## config.mk

```make
export PLATFORM = asap7
export DESIGN_NAME = adder_arbiter_flat
export DESIGN_NICKNAME = d
export VERILOG_FILES = /design/src/rtl/adder_pkg.sv /design/src/rtl/adder_arbiter_if.sv /design/src/rtl/adder_arbiter_adder4.sv /design/src/rtl/adder_arbiter.sv /design/src/flat_wrapper.sv
export SDC_FILE = /design/constraint.sdc
export NUM_CORES = 1
export LEC_CHECK = 0
export ABC_AREA = 1
export BUFFER_PORTS_ARGS = -buffer_cell BUFx2_ASAP7_75t_R
export CAP_MARGIN = 20
export CORE_ASPECT_RATIO = 0.7
export CORE_MARGIN = 1.2
export CORE_UTILIZATION = 55
export CORNER = WC
export DETAILED_ROUTE_END_ITERATION = 8
export PLACE_DENSITY = 0.94
export RECOVER_POWER = 100
export SLEW_MARGIN = 30
export SYNTH_ARGS = -nofsm -noshare
export SYNTH_HDL_FRONTEND = slang
export SYNTH_SLANG_ARGS = --single-unit
```

## constraint.sdc

```tcl
# times in ps, capacitances in fF
create_clock -name clk -period 1060 [get_ports clk]
set_input_delay 212 -clock clk [delete_from_list [all_inputs] [get_ports clk]]
set_output_delay 212 -clock clk [all_outputs]
set_load 5 [all_outputs]
```

## src/rtl/adder_pkg.sv

```systemverilog
// Shared constants and the in-flight tag type for the four-operand adder and its arbiter.
package adder_pkg;

  localparam int OP_W        = 13;
  localparam int SUM_W       = 15;
  localparam int OPS_PER_REQ = 4;
  localparam int REQ_OPS_W   = OP_W * OPS_PER_REQ;
  localparam int CNT_W       = 16;
  // Wide enough for the largest supported requester count (8).
  localparam int ID_MAX_W    = 3;

  typedef struct packed {
    logic                valid;
    logic [ID_MAX_W-1:0] id;
  } tag_t;

endpackage

```

## src/rtl/adder_arbiter_if.sv

```systemverilog
// Requester and result bus between compute clients and the shared adder arbiter.
interface adder_arbiter_if
  import adder_pkg::*;
#(
  parameter int N_REQ = 4,
  parameter int ID_W  = 2
);

  // Requester i hands off an operation in a cycle where req_valid[i] and req_ready[i]
  // are both high; req_valid/req_ops must hold until then. Results have no back-pressure:
  // res_id/res_data must be taken in the cycle res_valid is high.
  logic [N_REQ-1:0]           req_valid;
  logic [N_REQ*REQ_OPS_W-1:0] req_ops;
  logic [N_REQ-1:0]           req_ready;
  logic                       res_valid;
  logic [ID_W-1:0]            res_id;
  logic [SUM_W-1:0]           res_data;

  modport master (
    output req_valid, req_ops,
    input  req_ready, res_valid, res_id, res_data
  );

  modport slave (
    input  req_valid, req_ops,
    output req_ready, res_valid, res_id, res_data
  );

endinterface

```

## src/rtl/adder_arbiter_adder4.sv

```systemverilog
// Two-stage pipelined four-operand unsigned adder: pair sums, then the final sum.
module adder_arbiter_adder4
  import adder_pkg::*;
(
  input  logic             clk,
  input  logic             rst_n,
  input  logic [OP_W-1:0]  op1,
  input  logic [OP_W-1:0]  op2,
  input  logic [OP_W-1:0]  op3,
  input  logic [OP_W-1:0]  op4,
  output logic [SUM_W-1:0] sum
);

  logic [OP_W:0]    s01_d, s01_q;
  logic [OP_W:0]    s23_d, s23_q;
  logic [SUM_W-1:0] sum_d, sum_q;

  always_comb begin
    s01_d = {1'b0, op1} + {1'b0, op2};
    s23_d = {1'b0, op3} + {1'b0, op4};
    sum_d = {1'b0, s01_q} + {1'b0, s23_q};
  end

  always_ff @(posedge clk or negedge rst_n) begin
    if (!rst_n) begin
      s01_q <= '0;
      s23_q <= '0;
      sum_q <= '0;
    end else begin
      s01_q <= s01_d;
      s23_q <= s23_d;
      sum_q <= sum_d;
    end
  end

  assign sum = sum_q;

endmodule

```

## src/rtl/adder_arbiter.sv

```systemverilog
// Round-robin arbiter sharing one pipelined four-operand adder between N_REQ requesters;
// a two-stage tag pipeline labels each result with its requester ID.
module adder_arbiter
  import adder_pkg::*;
#(
  parameter int N_REQ = 4,
  parameter int ID_W  = 2
)(
  input  logic              clk,
  input  logic              rst_n,
  input  logic              en,
  adder_arbiter_if.slave    bus,
  output logic              busy,
  output logic [CNT_W-1:0]  done_cnt,
  output logic [ID_W-1:0]   ptr_dbg
);

  logic [ID_W-1:0]      ptr_d, ptr_q;
  tag_t                 tag0_d, tag0_q;
  tag_t                 tag1_d, tag1_q;
  logic [CNT_W-1:0]     cnt_d, cnt_q;

  logic                 grant;
  logic [ID_W-1:0]      grant_id;
  logic [ID_W-1:0]      cand;
  logic [REQ_OPS_W-1:0] ops_sel;

  // Search from ptr upward, wrapping; the first valid requester wins.
  always_comb begin
    grant    = 1'b0;
    grant_id = '0;
    cand     = '0;
    for (int k = 0; k < N_REQ; k++) begin
      cand = ID_W'((int'(ptr_q) + k) % N_REQ);
      if (en && !grant && bus.req_valid[cand]) begin
        grant    = 1'b1;
        grant_id = cand;
      end
    end
  end

  always_comb begin
    ops_sel = '0;
    ptr_d   = ptr_q;
    if (grant) begin
      ops_sel = bus.req_ops[int'(grant_id)*REQ_OPS_W +: REQ_OPS_W];
      ptr_d   = (int'(grant_id) == N_REQ - 1) ? '0 : grant_id + 1'b1;
    end
    tag0_d = '{valid: grant, id: ID_MAX_W'(grant_id)};
    tag1_d = tag0_q;
    cnt_d  = cnt_q;
    if (tag1_q.valid && cnt_q != '1) begin
      cnt_d = cnt_q + 1'b1;
    end
  end

  always_ff @(posedge clk or negedge rst_n) begin
    if (!rst_n) begin
      ptr_q  <= '0;
      tag0_q <= '0;
      tag1_q <= '0;
      cnt_q  <= '0;
    end else begin
      ptr_q  <= ptr_d;
      tag0_q <= tag0_d;
      tag1_q <= tag1_d;
      cnt_q  <= cnt_d;
    end
  end

  adder_arbiter_adder4 u_adder (
    .clk   (clk),
    .rst_n (rst_n),
    .op1   (ops_sel[OP_W-1:0]),
    .op2   (ops_sel[2*OP_W-1:OP_W]),
    .op3   (ops_sel[3*OP_W-1:2*OP_W]),
    .op4   (ops_sel[4*OP_W-1:3*OP_W]),
    .sum   (bus.res_data)
  );

  assign bus.req_ready = grant ? (N_REQ'(1) << grant_id) : '0;
  assign bus.res_valid = tag1_q.valid;
  assign bus.res_id    = tag1_q.id[ID_W-1:0];
  assign busy          = tag0_q.valid | tag1_q.valid;
  assign done_cnt      = cnt_q;
  assign ptr_dbg       = ptr_q;

endmodule
```

## src/flat_wrapper.sv

```systemverilog
// flat-port wrapper written by rule: the top's interface ports become plain ports
module adder_arbiter_flat import adder_pkg::*;
#(
  parameter int N_REQ = 4,
  parameter int ID_W  = 2
)
  (clk, rst_n, en, busy, done_cnt, ptr_dbg, bus_req_valid, bus_req_ops, bus_req_ready, bus_res_valid, bus_res_id, bus_res_data);
  adder_arbiter_if #(.N_REQ(N_REQ), .ID_W(ID_W)) bus_i ();
  input  logic clk;
  input  logic rst_n;
  input  logic en;
  output logic busy;
  output logic [CNT_W-1:0] done_cnt;
  output logic [ID_W-1:0] ptr_dbg;
  input wire logic [$bits(bus_i.req_valid)-1:0] bus_req_valid;
  input wire logic [$bits(bus_i.req_ops)-1:0] bus_req_ops;
  output wire logic [$bits(bus_i.req_ready)-1:0] bus_req_ready;
  output wire logic [$bits(bus_i.res_valid)-1:0] bus_res_valid;
  output wire logic [$bits(bus_i.res_id)-1:0] bus_res_id;
  output wire logic [$bits(bus_i.res_data)-1:0] bus_res_data;
  assign bus_i.req_valid = bus_req_valid;
  assign bus_i.req_ops = bus_req_ops;
  assign bus_req_ready = bus_i.req_ready;
  assign bus_res_valid = bus_i.res_valid;
  assign bus_res_id = bus_i.res_id;
  assign bus_res_data = bus_i.res_data;
  adder_arbiter #(.N_REQ(N_REQ), .ID_W(ID_W)) u_core (.clk(clk), .rst_n(rst_n), .en(en), .bus(bus_i), .busy(busy), .done_cnt(done_cnt), .ptr_dbg(ptr_dbg));
endmodule
```

# Yosys cells after proc, flatten, opt, wreduce, memory -nomap -nowiden
# Cells that the tools add are included.
[totals]
output_inout_bits = 41
word_cells = 57
register_bits = 67
inputBits = 215
[op_classes]
mul = 1
mux = 19
eq_ne = 2
bitwise_logic = 1
add_sub_neg = 8
shifts = 2
n_lt_le_gt_ge = 4
n_reduce_logical = 11
[ops]
columns = ["op", "count"]
rows = [
  ["indexed part select 208 x 32 -> 52 bit", 1],
  ["two-way mux 52 bit", 1],
  ["adder 13 x 13 -> 14 bit", 2],
  ["adder 16 x 1 -> 16 bit, second input constant", 1],
  ["!= test 16 bit, second input constant", 1],
  ["adder 14 x 14 -> 15 bit", 1],
  ["< comparator 2 x 3 -> 1 bit, second input constant", 4],
  ["two-way mux 2 bit", 5],
  ["binary-select mux 1 bit (select 2 bit)", 4],
  ["logical AND 1 bit", 8],
  ["two-way mux 1 bit", 8],
  ["multiplier 2 x 4 -> 6 bit, second input constant", 1],
  ["adder 2 x 1 -> 2 bit, second input constant", 2],
  ["adder 2 bit, second input constant", 2],
  ["two-way mux 4 bit", 1],
  ["<< shifter 1 x 2 -> 4 bit, first input constant", 1],
  ["logical NOT 1 bit", 3],
  ["== test 2 x 1 -> 1 bit, second input constant", 1],
  ["bitwise OR 1 bit", 1],
]

# Longest topological paths before layout
# Gate-level depths: netlist (run 1).
[logic_depth]
word_depth = 20
depth_mapped = 23
ltp_nobuf = 20

# Hierarchy
# Synthesis (run 1) repeated with hierarchy kept, for this count alone.
[unflattened]
cells_unflattened = 1257
area_unflattened_um2 = 139.458
[modules_own_cells]
columns = ["mod", "area_per_inst_um2", "cells_per_inst", "n_inst"]
rows = [
  ["adder_arbiter", 81.371, 816, 1],
  ["adder_arbiter_adder4", 58.087, 441, 1],
]

# Worst setup path after synthesis (run 1)
# No wires, ideal clock.
[synth_path]
path_type = "in2reg"
from = "in bus_req_valid[2]"
to = "reg u_core.u_adder.s01_q[8]"
n_path_buf = 2
slack_ps = 96.5
setup_time_ps = 34.2
cell_stages = 18
arrival_time_ps = 929.3
path_cell_list = "NAND2x1 > AOI21x1 > OAI21x1 > OAI21x1 > OAI21x1 > BUFx2 > BUFx2 > AOI21x1 > OAI21x1 > AOI21x1 > NAND2x1 > INVx1 > FAx1 > INVx1 > NAND3x1 > OAI21x1 > AO21x1 > XOR2x2"
[synth_via]
elab_chain_cells = 20
[synth_rtl]
columns = ["element", "line", "rtl"]
rows = [
  ["from (decl)", "flat_wrapper.sv:15", "input wire logic [$bits(bus_i.req_valid)-1:0] bus_req_valid;"],
  ["binary-select mux 1 bit (select 2 bit)", "adder_arbiter.sv:35", "if (en && !grant && bus.req_valid[cand]) begin"],
  ["two-way mux 1 bit (implied by the code)", "adder_arbiter.sv:35", ""],
  ["logical AND 1 bit", "adder_arbiter.sv:35", ""],
  ["two-way mux 1 bit", "adder_arbiter.sv:35", ""],
  ["logical NOT 1 bit", "adder_arbiter.sv:35", ""],
  ["logical AND 1 bit (2 in series)", "adder_arbiter.sv:35", ""],
  ["two-way mux 1 bit", "adder_arbiter.sv:35", ""],
  ["logical NOT 1 bit", "adder_arbiter.sv:35", ""],
  ["(+3 left out)", "-", ""],
  ["logical NOT 1 bit", "adder_arbiter.sv:35", ""],
  ["logical AND 1 bit (2 in series)", "adder_arbiter.sv:35", ""],
  ["two-way mux 2 bit", "adder_arbiter.sv:35", ""],
  ["multiplier 2 x 4 -> 6 bit", "adder_arbiter.sv:46", "ops_sel = bus.req_ops[int'(grant_id)*REQ_OPS_W +: REQ_OPS_W];"],
  ["indexed part select 208 x 32 -> 52 bit", "adder_arbiter.sv:46", ""],
  ["two-way mux 52 bit (*)", "adder_arbiter.sv:45", "if (grant) begin"],
  ["adder 13 x 13 -> 14 bit (*)", "adder_arbiter_adder4.sv:19", "s01_d = {1'b0, op1} + {1'b0, op2};"],
  ["named net u_core.u_adder.s01_d[8]", "adder_arbiter_adder4.sv:14", "logic [OP_W:0] s01_d, s01_q;"],
  ["to (signal assigned)", "adder_arbiter_adder4.sv:26", "s01_q <= '0;"],
  ["to (signal assigned)", "adder_arbiter_adder4.sv:30", "s01_q <= s01_d;"],
  ["to (decl)", "adder_arbiter_adder4.sv:14", ""],
]
# The timed path passes the listed nets; every way through them passes the cells marked *. The select of a mux whose other input is x is not followed.
# A chain may end at the register's enable or synchronous reset.

# Worst setup path after layout (run 1)
[layout_path]
from = "reg u_core.ptr_q[1], in the netlist u_core.ptr_dbg[1]"
to = "out bus_req_ready[3]"
[layout_via]
elab_chain_cells = 18
[layout_rtl]
columns = ["element", "line", "rtl"]
rows = [
  ["from (decl)", "adder_arbiter.sv:18", "logic [ID_W-1:0] ptr_d, ptr_q;"],
  ["from (signal assigned)", "adder_arbiter.sv:64", "ptr_q <= ptr_d;"],
  ["binary-select mux 1 bit (select 2 bit)", "adder_arbiter.sv:35", ""],
  ["two-way mux 1 bit (implied by the code)", "adder_arbiter.sv:35", ""],
  ["logical AND 1 bit", "adder_arbiter.sv:35", ""],
  ["two-way mux 1 bit", "adder_arbiter.sv:35", ""],
  ["logical NOT 1 bit", "adder_arbiter.sv:35", ""],
  ["logical AND 1 bit (2 in series)", "adder_arbiter.sv:35", ""],
  ["two-way mux 1 bit", "adder_arbiter.sv:35", ""],
  ["logical NOT 1 bit", "adder_arbiter.sv:35", ""],
  ["logical AND 1 bit (2 in series)", "adder_arbiter.sv:35", ""],
  ["two-way mux 1 bit", "adder_arbiter.sv:35", ""],
  ["logical NOT 1 bit", "adder_arbiter.sv:35", ""],
  ["logical AND 1 bit (2 in series)", "adder_arbiter.sv:35", ""],
  ["two-way mux 2 bit", "adder_arbiter.sv:35", ""],
  ["<< shifter 1 x 2 -> 4 bit", "adder_arbiter.sv:81", "assign bus.req_ready = grant ? (N_REQ'(1) << grant_id) : '0;"],
  ["two-way mux 4 bit (*)", "adder_arbiter.sv:81", ""],
  ["to (decl)", "flat_wrapper.sv:17", "output wire logic [$bits(bus_i.req_ready)-1:0] bus_req_ready;"],
]
# Every way passes the cells marked *; elsewhere a longest branch is shown, timed or not. The select of a mux whose other input is x is not followed.

==> flow_metrics.tcl, run 1 <==
set metrics [dict create \
    worst_path_max_delay_cell "DFFASRHQNx1" \
    wl_m2_um 943 \
    io_buffers 255 \
    seq_area_frac_synth_pct 20.6 \
    rsz0062_at_grt "false" \
    slowest_delay_ps 137 \
    syn_inst 1055 \
    postCtsSetupBuffers 0 \
    cp.required_ps 848 \
    crit_buf_inv 5 \
    wirelength_um 2820 \
    wl_m3_um 1310 \
    ys_top_cells_by_area "DFFASRHQNx1 21%, OAI21x1 13%, AOI21x1 13%, NAND2x1 12%, XOR2x2 6.6%" \
    hold_path.class "reg2reg" \
    ant_nets 0 \
    hold_violations 0 \
    drt_drc_violations_left 0 \
    cp_max_fo 24 \
    ctsResizeCount 0 \
    tightest_slew_ps 249 \
    path_delay_family "buffers and inverters" \
    cts_root_buf "BUFx4" \
    cp-start-kind "register" \
    clock_skew_ps 7.34 \
    area_delta_synth_final_pct 19.6 \
    synth_cell_types 35 \
    grt_use_total_pct 11.5 \
    synth_seq_cells 67 \
    io_pins 256 \
    start_util_pct 57.0 \
    clock_latency_ps 94 \
    grt_first_pass_wirelength_um 4580 \
    fin_crit_ps 1023 \
    grt.overflow.total 0 \
    core_um2 217 \
    maxSlewHeadroom_pct 22.3 \
    die_w_um 20.3 \
    nNetsFinal 1583 \
    ctsHoldBuffers 0 \
    numCtsBuffers 9 \
    mostFrequentLayoutCells "265 x BUFx2, 175 x NAND2x1, 152 x INVx1, 142 x OAI21x1, 140 x AOI21x1" \
    tns_ps 0 \
    diodes 0 \
    first_pass_iters 4 \
    m4_length_um 393 \
    finalSetupViolCount 0 \
    drive_gt1_share_pct 30.7 \
    hpwl_um 2450 \
    min_period_over_period_pct 96.5 \
    gp_congestion 0.578 \
    ctsHtreeMaxLevel 3 \
    avgViaCountPerCell 6.82 \
    critPathArrivalTime_ps 811 \
    grt_start_max_net_pins 68 \
    slew_viol_final 0 \
    yosysTopAreaCell "DFFASRHQNx1" \
    synth_top_area_share_pct 20.6 \
    num_vias 9910 \
    yosysWarningCount 1 \
    path_class "reg2out" \
    syn-cell-area_um2 123 \
    fillCellCount 1130 \
    drtIter0Drc 248 \
    fp.dieH_um 14.9 \
    ys_async_sr_fraction_pct 100 \
    fmax_ghz 0.978 \
    maxCapViolations 0 \
    cts.sinks 67 \
    clk_pin_slew_ps 37 \
    clk_path_buf_depth 2 \
    synthFlopType "DFFASRHQNx1" \
    path_cells "XOR2x2 > INVx2 > NAND2x1 > AND3x1 > INVx2 > OAI21x1 > NAND2x2 > BUFx6f > BUFx6f > NOR2x1 > BUFx2" \
    final_common_cell "BUFx2" \
    wl_per_cell_um 1.94 \
    status "complete, no violations" \
    grt_pass1_vias 9757 \
    die_area_um2 303 \
    num_rows 45 \
    cts_tree "built" \
    endpoint_kind "output port" \
    syn_avg_cell_area_um2 0.117 \
]
[registers in the layout, indices dropped and copies added, names as in the netlist]
| register | cells |
|---|---|
| u_core.u_adder.s23_q | 14 |
| u_core.u_adder.s01_q | 14 |
| u_core.bus.res_id | 2 |
| u_core.u_adder.sum | 15 |
| u_core.tag0_q | 3 |
| u_core.done_cnt | 16 |
| u_core.bus.res_valid | 1 |
| u_core.ptr_dbg | 2 |
[synthesized netlist by cell type, types with 2 or more instances]
master	n
INVx1	150
AND2x2	29
AOI21x1	140
AO21x1	8
BUFx5	3
OR3x1	5
XOR2x2	51
XNOR2x2	16
NOR2x1	90
NOR3x1	4
NAND2x1	175
OAI21x1	142
AO22x1	8
OR2x2	4
MAJx2	5
AND5x1	2
INVx2	5
DFFASRHQNx1	67
AOI22x1	4
FAx1	9
NAND3x1	36
OA21x2	13
BUFx3	24
AND3x1	32
BUFx2	23
[logic make-up (layout without fill, tap and decap cells)]
logic type	after synthesis	in the layout	synth area share [%]
AND/OR/NAND/NOR	381	381	29.6
AO/OA/AOI/OAI	317	317	29.8
buffers and inverters	207	450	9.09
XOR/XNOR	68	68	8.85
flip-flops	67	67	20.6
adder cells (fa/ha/maj)	14	14	2.02
other	1	67	0.0355
[area by class of cell]
cell class | instances | area [um^2] | area share [%]
sequential | 67 | 25.4 | 17.2
timing repair buffer | 278 | 21.0 | 14.2
clock inverter | 3 | 0.321 | 0.217
tap | 90 | 2.62 | 1.78
tie | 67 | 2.93 | 1.99
inverter | 156 | 6.94 | 4.70
clock buffer | 13 | 1.68 | 1.14
multi-input combinational | 780 | 86.7 | 58.8
[through the flow]
stage	std cells	hold slack, ps	setup WS, ps	instance area (um^2)	util [%]
floorplan	1121	67.2	96.5	126	-
global placement	1436	68.4	68.0	145	67.2
detailed placement	1436	69.0	43.4	145	67.2
CTS	1452	68.7	37.5	147	68.1
global route	1454	71.7	8.57	148	68.1
finish	1454	68.8	37.3	148	68.1
[final timing paths]
check | slack (ps) | cells after the start | to | start
worst max-delay path | 37 | 11 | bus_req_ready[3] | u_core.ptr_dbg[1]$_DFFE_PN0P_
worst min-delay path | 69 | 1 | u_core.bus.res_id[1]$_DFF_PN0_ | u_core.tag0_q[1]$_DFF_PN0_
worst max register to register | 81 | 19 | u_core.u_adder.s01_q[10]$_DFF_PN0_ | u_core.ptr_dbg[1]$_DFFE_PN0P_
worst min register to register | 69 | 1 | u_core.bus.res_id[1]$_DFF_PN0_ | u_core.tag0_q[1]$_DFF_PN0_
max in group asynchronous | 610 | 4 | u_core.done_cnt[4]$_DFFE_PN0P_ | rst_n
min in group asynchronous | 162 | 1 | u_core.u_adder.sum[12]$_DFF_PN0_ | rst_n
[routing by layer]
metal  part of all wire, %  track usage [%]  up-vias
M7                       0                0        -
M6                       0                0        0
M5                     6.4             4.36        0
M4                      14             4.88      170
M3                      46             21.8      705
M2                      33             25.1     5132
M1                       -                -     3903
Power of run 1 is not shown: default switching activity piles up to over one toggle a cycle in this logic, so the estimate is an artifact.
==> run 2, diff against run 1 <==
--- a/config.mk
+++ b/config.mk
@@ -10,10 +10,10 @@
 export CAP_MARGIN = 20
 export CORE_ASPECT_RATIO = 0.7
 export CORE_MARGIN = 1.2
-export CORE_UTILIZATION = 55
+export CORE_UTILIZATION = 35
 export CORNER = WC
 export DETAILED_ROUTE_END_ITERATION = 8
-export PLACE_DENSITY = 0.94
+export PLACE_DENSITY = 0.69
 export RECOVER_POWER = 100
 export SLEW_MARGIN = 30
 export SYNTH_ARGS = -nofsm -noshare
==> flow_metrics.tcl, run 2 (synthesized netlist as in run 1, its figures left out) <==
set metrics [dict create \
    cp_max_fo 39 \
    cts_root_buf "BUFx8" \
    hpwl_um 2630 \
    gp_congestion 0.566 \
    r2r_cells 18 \
    core_um2 344 \
    min_from "u_core.tag0_q[0]$_DFF_PN0_" \
    slew_viol_final 0 \
    ctsHoldBuffers 0 \
    finalSetupViolCount 0 \
    io_pins 256 \
    area_delta_synth_final_pct 20.3 \
    io_buffers 255 \
    m4_length_um 370 \
    status "complete, no violations" \
    fin_crit_ps 1023 \
    drtIter0Drc 143 \
    cts_tree "built" \
    postCtsSetupBuffers 0 \
    clk_pin_slew_ps 25 \
    die_area_um2 450 \
    clock_skew_ps 5.51 \
    rr_endpoint "u_core.u_adder.s01_q[9]$_DFF_PN0_" \
    numCtsBuffers 9 \
    tns_ps 0 \
    ctsHtreeMaxLevel 3 \
    nNetsFinal 1582 \
    num_rows 57 \
    min_period_over_period_pct 96.5 \
    clock_latency_ps 78 \
    drt_drc_violations_left 0 \
    wl_per_cell_um 2.07 \
    r2r-start "u_core.ptr_dbg[0]$_DFFE_PN0P_" \
    min_delay_path_depth 1 \
    cp.required_ps 848 \
    grt_first_pass_wirelength_um 4790 \
    largest_register_ffs 16 \
    fp.dieH_um 18.1 \
    fillCellCount 1823 \
    grt_use_total_pct 8.27 \
    grtUsagem2_pct 18.8 \
    ant_nets 0 \
    first_pass_iters 4 \
    grt_pass1_vias 9605 \
    r2r_slack_ps 38 \
    cts.sinks 67 \
    wirelength_um 3060 \
    drive_gt1_share_pct 30.8 \
    tightest_slew_ps 257 \
    grt.overflow.total 0 \
    rsz0062_at_grt "false" \
    diodes 0 \
    avgViaCountPerCell 6.65 \
    path_class "reg2out" \
    grt_start_max_net_pins 68 \
    hold_violations 0 \
    cp-start-kind "register" \
    maxSlewHeadroom_pct 19.6 \
    num_vias 9827 \
    seq_area_um2 25.4 \
    busiest_layer "M2" \
    min_to "u_core.bus.res_id[0]$_DFF_PN0_" \
    wl_m3_um 1360 \
    clk_path_buf_depth 2 \
    wl_m2_um 1160 \
    final_common_cell "BUFx2" \
    grt_util_m3_pct 15.2 \
    mostFrequentLayoutCells "268 x BUFx2, 175 x NAND2x1, 151 x INVx1, 142 x OAI21x1, 140 x AOI21x1" \
    maxCapViolations 0 \
    use_m4_pct 3.94 \
    critPathArrivalTime_ps 811 \
    die_w_um 24.8 \
    endpoint_kind "output port" \
    start_util_pct 35.8 \
    fmax_ghz 0.978 \
    multi_input_area_um2 86.7 \
    ctsResizeCount 0 \
    hold_path.class "reg2reg" \
]
[run 2: changes by cell type in the layout (fill, tap and decap cells not counted), moves of 2 or more]
cell / delta
BUFx4: -8
BUFx3: -2
INVx6: -2
BUFx10: -2
BUFx5: -2
BUFx8: +7
INVx3: +3
INVx5: +2
BUFx2: +3
[run 2: cell type report]
| type | instances | share of cell area (%) |
|---|---|---|
| clock inverter | 7 | 0.560 |
| tie | 67 | 1.97 |
| tap | 114 | 2.24 |
| clock buffer | 9 | 1.06 |
| inverter | 156 | 4.69 |
| sequential | 67 | 17.1 |
| timing repair buffer | 277 | 14.0 |
| multi-input combinational | 780 | 58.4 |
[run 2: worst max path at each step]
stage	slack, ps	cells after the start	start	to
floorplan	96	18	bus_req_valid[2]	u_core.u_adder.s01_q[8]$_DFF_PN0_
detailed placement	34	18	bus_req_valid[2]	u_core.u_adder.s01_q[8]$_DFF_PN0_
global route	2	11	u_core.ptr_dbg[0]$_DFFE_PN0P_	bus_req_ready[2]
CTS	43	11	u_core.ptr_dbg[0]$_DFFE_PN0P_	bus_req_ready[2]
finish	37	11	u_core.ptr_dbg[0]$_DFFE_PN0P_	bus_req_ready[2]
global placement	51	18	bus_req_valid[2]	u_core.u_adder.s01_q[10]$_DFF_PN0_
[run 2: critical path: stages (launching register included)]
cell and delay (ps):
DFFASRHQNx1 130, BUFx2 67, NAND2x1 30, AOI21x1 20, OAI21x1 63, OAI21x1 57, OAI21x1 53, INVx2 50
NOR2x2 26, BUFx6f 51, NOR2x1 82, BUFx2 65
[run 2: through the flow]
| step | util, % | setup slack, ps | hold slack [ps] | instance area [um^2] | std cells |
|---|---|---|---|---|---|
| final | 43.1 | 37.2 | 67.2 | 148 | 1477 |
| after global routing | 43.1 | 2.12 | 72.3 | 148 | 1477 |
| after CTS | 43.1 | 43.1 | 68.2 | 148 | 1475 |
| after detailed placement | 42.4 | 34.3 | 68.3 | 146 | 1459 |
| after global placement | 42.4 | 51.4 | 67.7 | 146 | 1459 |
| after floorplan | - | 96.5 | 67.2 | 126 | 1121 |
[run 2: metal layers]
layer / vias to the layer above / share of wire (%)
M1: 3902 / -
M2: 5170 / 38
M3: 592 / 44
M4: 163 / 12
M5: 0 / 5.7
M6: 0 / 0
M7: - / 0
Power of run 2 is left out for the same reason.
==> run 3, diff against run 2 <==
--- a/config.mk
+++ b/config.mk
@@ -13,9 +13,11 @@
 export CORE_UTILIZATION = 35
 export CORNER = WC
 export DETAILED_ROUTE_END_ITERATION = 8
-export PLACE_DENSITY = 0.69
+export PLACE_DENSITY = 0.68
 export RECOVER_POWER = 100
 export SLEW_MARGIN = 30
 export SYNTH_ARGS = -nofsm -noshare
 export SYNTH_HDL_FRONTEND = slang
+export SYNTH_HIERARCHICAL = 1
+export SYNTH_MINIMUM_KEEP_SIZE = 0
 export SYNTH_SLANG_ARGS = --single-unit
==> flow_metrics.tcl, run 3 <==
set metrics [dict create \
    critPathArrivalTime_ps 782 \
    ctsHoldBuffers 0 \
    hpwl_um 2870 \
    syn_avg_cell_area_um2 0.111 \
    clk_pin_slew_ps 25 \
    synth_cell_types 38 \
    area_delta_synth_final_pct 18.2 \
    endpoint_kind "output port" \
    io_buffers 255 \
    fin_crit_ps 994 \
    grt_use_total_pct 8.04 \
    r2r-start "u_core/ptr_dbg[0]$_DFFE_PN0P_" \
    nNetsFinal 1781 \
    largest_register_ffs 16 \
    wirelength_um 3320 \
    hold_path.class "reg2reg" \
    crit_buf_inv 4 \
    synthTopCellsByCount "302 x INVx1, 301 x AOI21x1, 157 x OAI21x1, 91 x NAND2x1, 70 x NOR2x1" \
    postPlaceCellArea_um2 162 \
    rsz0062_at_grt "false" \
    wl_m2_um 1340 \
    worst_path_max_delay_cell "DFFASRHQNx1" \
    min_from "u_core/tag0_q[0]$_DFF_PN0_" \
    synth_seq_cells 67 \
    maxSlewHeadroom_pct 13.6 \
    drive_gt1_share_pct 28.8 \
    postCtsSetupBuffers 0 \
    clock_skew_ps 4.89 \
    cts_root_buf "BUFx8" \
    core_um2 392 \
    yosysWarningCount 34 \
    numCtsBuffers 9 \
    avgViaCountPerCell 6.61 \
    clock_latency_ps 78 \
    seq_area_frac_synth_pct 18.2 \
    yosysTopAreaCell "AOI21x1" \
    cts.sinks 67 \
    grt.overflow.total 0 \
    ys_top_cells_by_area "AOI21x1 25%, DFFASRHQNx1 18%, OAI21x1 13%, INVx1 9.5%, XOR2x2 7.6%" \
    wl_per_cell_um 1.96 \
    m4_length_um 326 \
    tightest_slew_ps 277 \
    ant_nets 0 \
    path_class "reg2out" \
    path_cells "INVx1 > NAND2x1 > NAND2x1 > OAI21x1 > NOR2x2 > NOR3x1 > NAND2x2 > NOR2x2 > INVx1 > NAND2x2 > BUFx3 > NOR2x1 > BUFx2" \
    grt_first_pass_wirelength_um 5280 \
    hold_violations 0 \
    gp_congestion 0.564 \
    ctsHtreeMaxLevel 3 \
    synthFlopType "DFFASRHQNx1" \
    slowest_delay_ps 164 \
    ys_async_sr_fraction_pct 100 \
    syn-cell-area_um2 139 \
    cp_max_fo 21 \
    diodes 0 \
    slew_viol_final 0 \
    pre_cts_slack_ps 54.7 \
    die_w_um 26.3 \
    fp.dieH_um 19.1 \
    first_pass_iters 3 \
    crit_start "u_core/ptr_dbg[0]$_DFFE_PN0P_" \
    io_pins 256 \
    num_rows 61 \
    yosysMostFrequentCell "INVx1" \
    cp-start-kind "register" \
    final_common_cell "INVx1" \
    synth_top_area_share_pct 25.2 \
    cp.required_ps 848 \
    start_util_pct 35.6 \
    maxCapViolations 0 \
    min_period_over_period_pct 93.8 \
    grt_start_max_net_pins 65 \
    die_area_um2 502 \
    clk_path_buf_depth 2 \
    mostFrequentLayoutCells "305 x INVx1, 301 x AOI21x1, 273 x BUFx2, 157 x OAI21x1, 91 x NAND2x1" \
    num_vias 11200 \
    finalSetupViolCount 0 \
    path_delay_family "simple AND/OR/NAND/NOR gates" \
    drtIter0Drc 172 \
    fmax_ghz 1.01 \
    wl_m3_um 1460 \
    drt_drc_violations_left 0 \
    fin_area_um2 165 \
    ctsResizeCount 0 \
    cts_tree "built" \
    status "complete, no violations" \
    worst_slack_ps 65.9 \
    syn_inst 1257 \
    grt_pass1_vias 10700 \
    tns_ps 0 \
]
==> run 3: final cells by class <==
type | instances | area [um^2]
clock buffers | 10 | 1.75
tie cells | 67 | 2.93
repair buffers | 295 | 23.0
multi-input cells | 813 | 93.8
fillers | 2050 | 227
clock inverters | 6 | 0.787
inverters | 310 | 13.7
flip-flops and latches | 67 | 25.4
well taps | 122 | 3.56
==> run 3: worst register-to-register path: stages, from the launching register on <==
cell,delay [ps]
DFFASRHQNx1,164
INVx1,85
NAND2x1,37
NAND2x1,20
OAI21x1,28
NOR2x2,28
NOR3x1,56
NAND2x2,34
NAND2x1,35
BUFx6f,46
BUFx6f,59
AOI21x1,37
OAI21x1,22
AOI21x1,26
NAND2x1,34
INVx1,24
FAx1,64
OAI21x1,45
NAND3x1,32
NAND2x1,20
XOR2x2,50
==> run 3: cells by family after synthesis <==
family	synth area share, %
buf+inv	14.3
other cells	0.0627
simple gates	15.6
flops	18.2
xor+xnor	10.8
compound gates	40.6
fa+ha+maj	0.533
==> run 3: stage by stage <==
step / util (%) / instances / hold slack (ps)
2_1_floorplan: - / 1322 / 67.2
3_3_place_gp: 41.3 / 1670 / 67.5
3_5_place_dp: 41.3 / 1670 / 68.8
4_1_cts: 41.9 / 1686 / 67.7
5_1_grt: 42.0 / 1690 / 69.9
6_report: 42.0 / 1690 / 67.4
==> run 3: final timing paths <==
check	depth (start not counted)	endpoint	slack, ps
worst max register to register	20	u_core/u_adder/s01_q[12]$_DFF_PN0_	81
worst min register to register	1	u_core/bus.res_id[0]$_DFF_PN0_	67
worst min-delay path	1	u_core/bus.res_id[0]$_DFF_PN0_	67
max in group asynchronous	4	u_core/u_adder/s01_q[3]$_DFF_PN0_	565
worst max-delay path	13	bus_req_ready[1]	66
min in group asynchronous	1	u_core/u_adder/sum[0]$_DFF_PN0_	184
==> run 3: routing by layer <==
layer | vias to the layer above | part of all wire, % | GRT usage [%]
M2 | 5905 | 40 | 19.5
M3 | 628 | 44 | 14.3
M1 | 4453 | - | -
M5 | 2 | 5.5 | 2.64
M6 | 0 | 0.060 | 0
M7 | - | 0 | 0
M4 | 189 | 9.8 | 3.09
Power of run 3 is left out for the same reason.
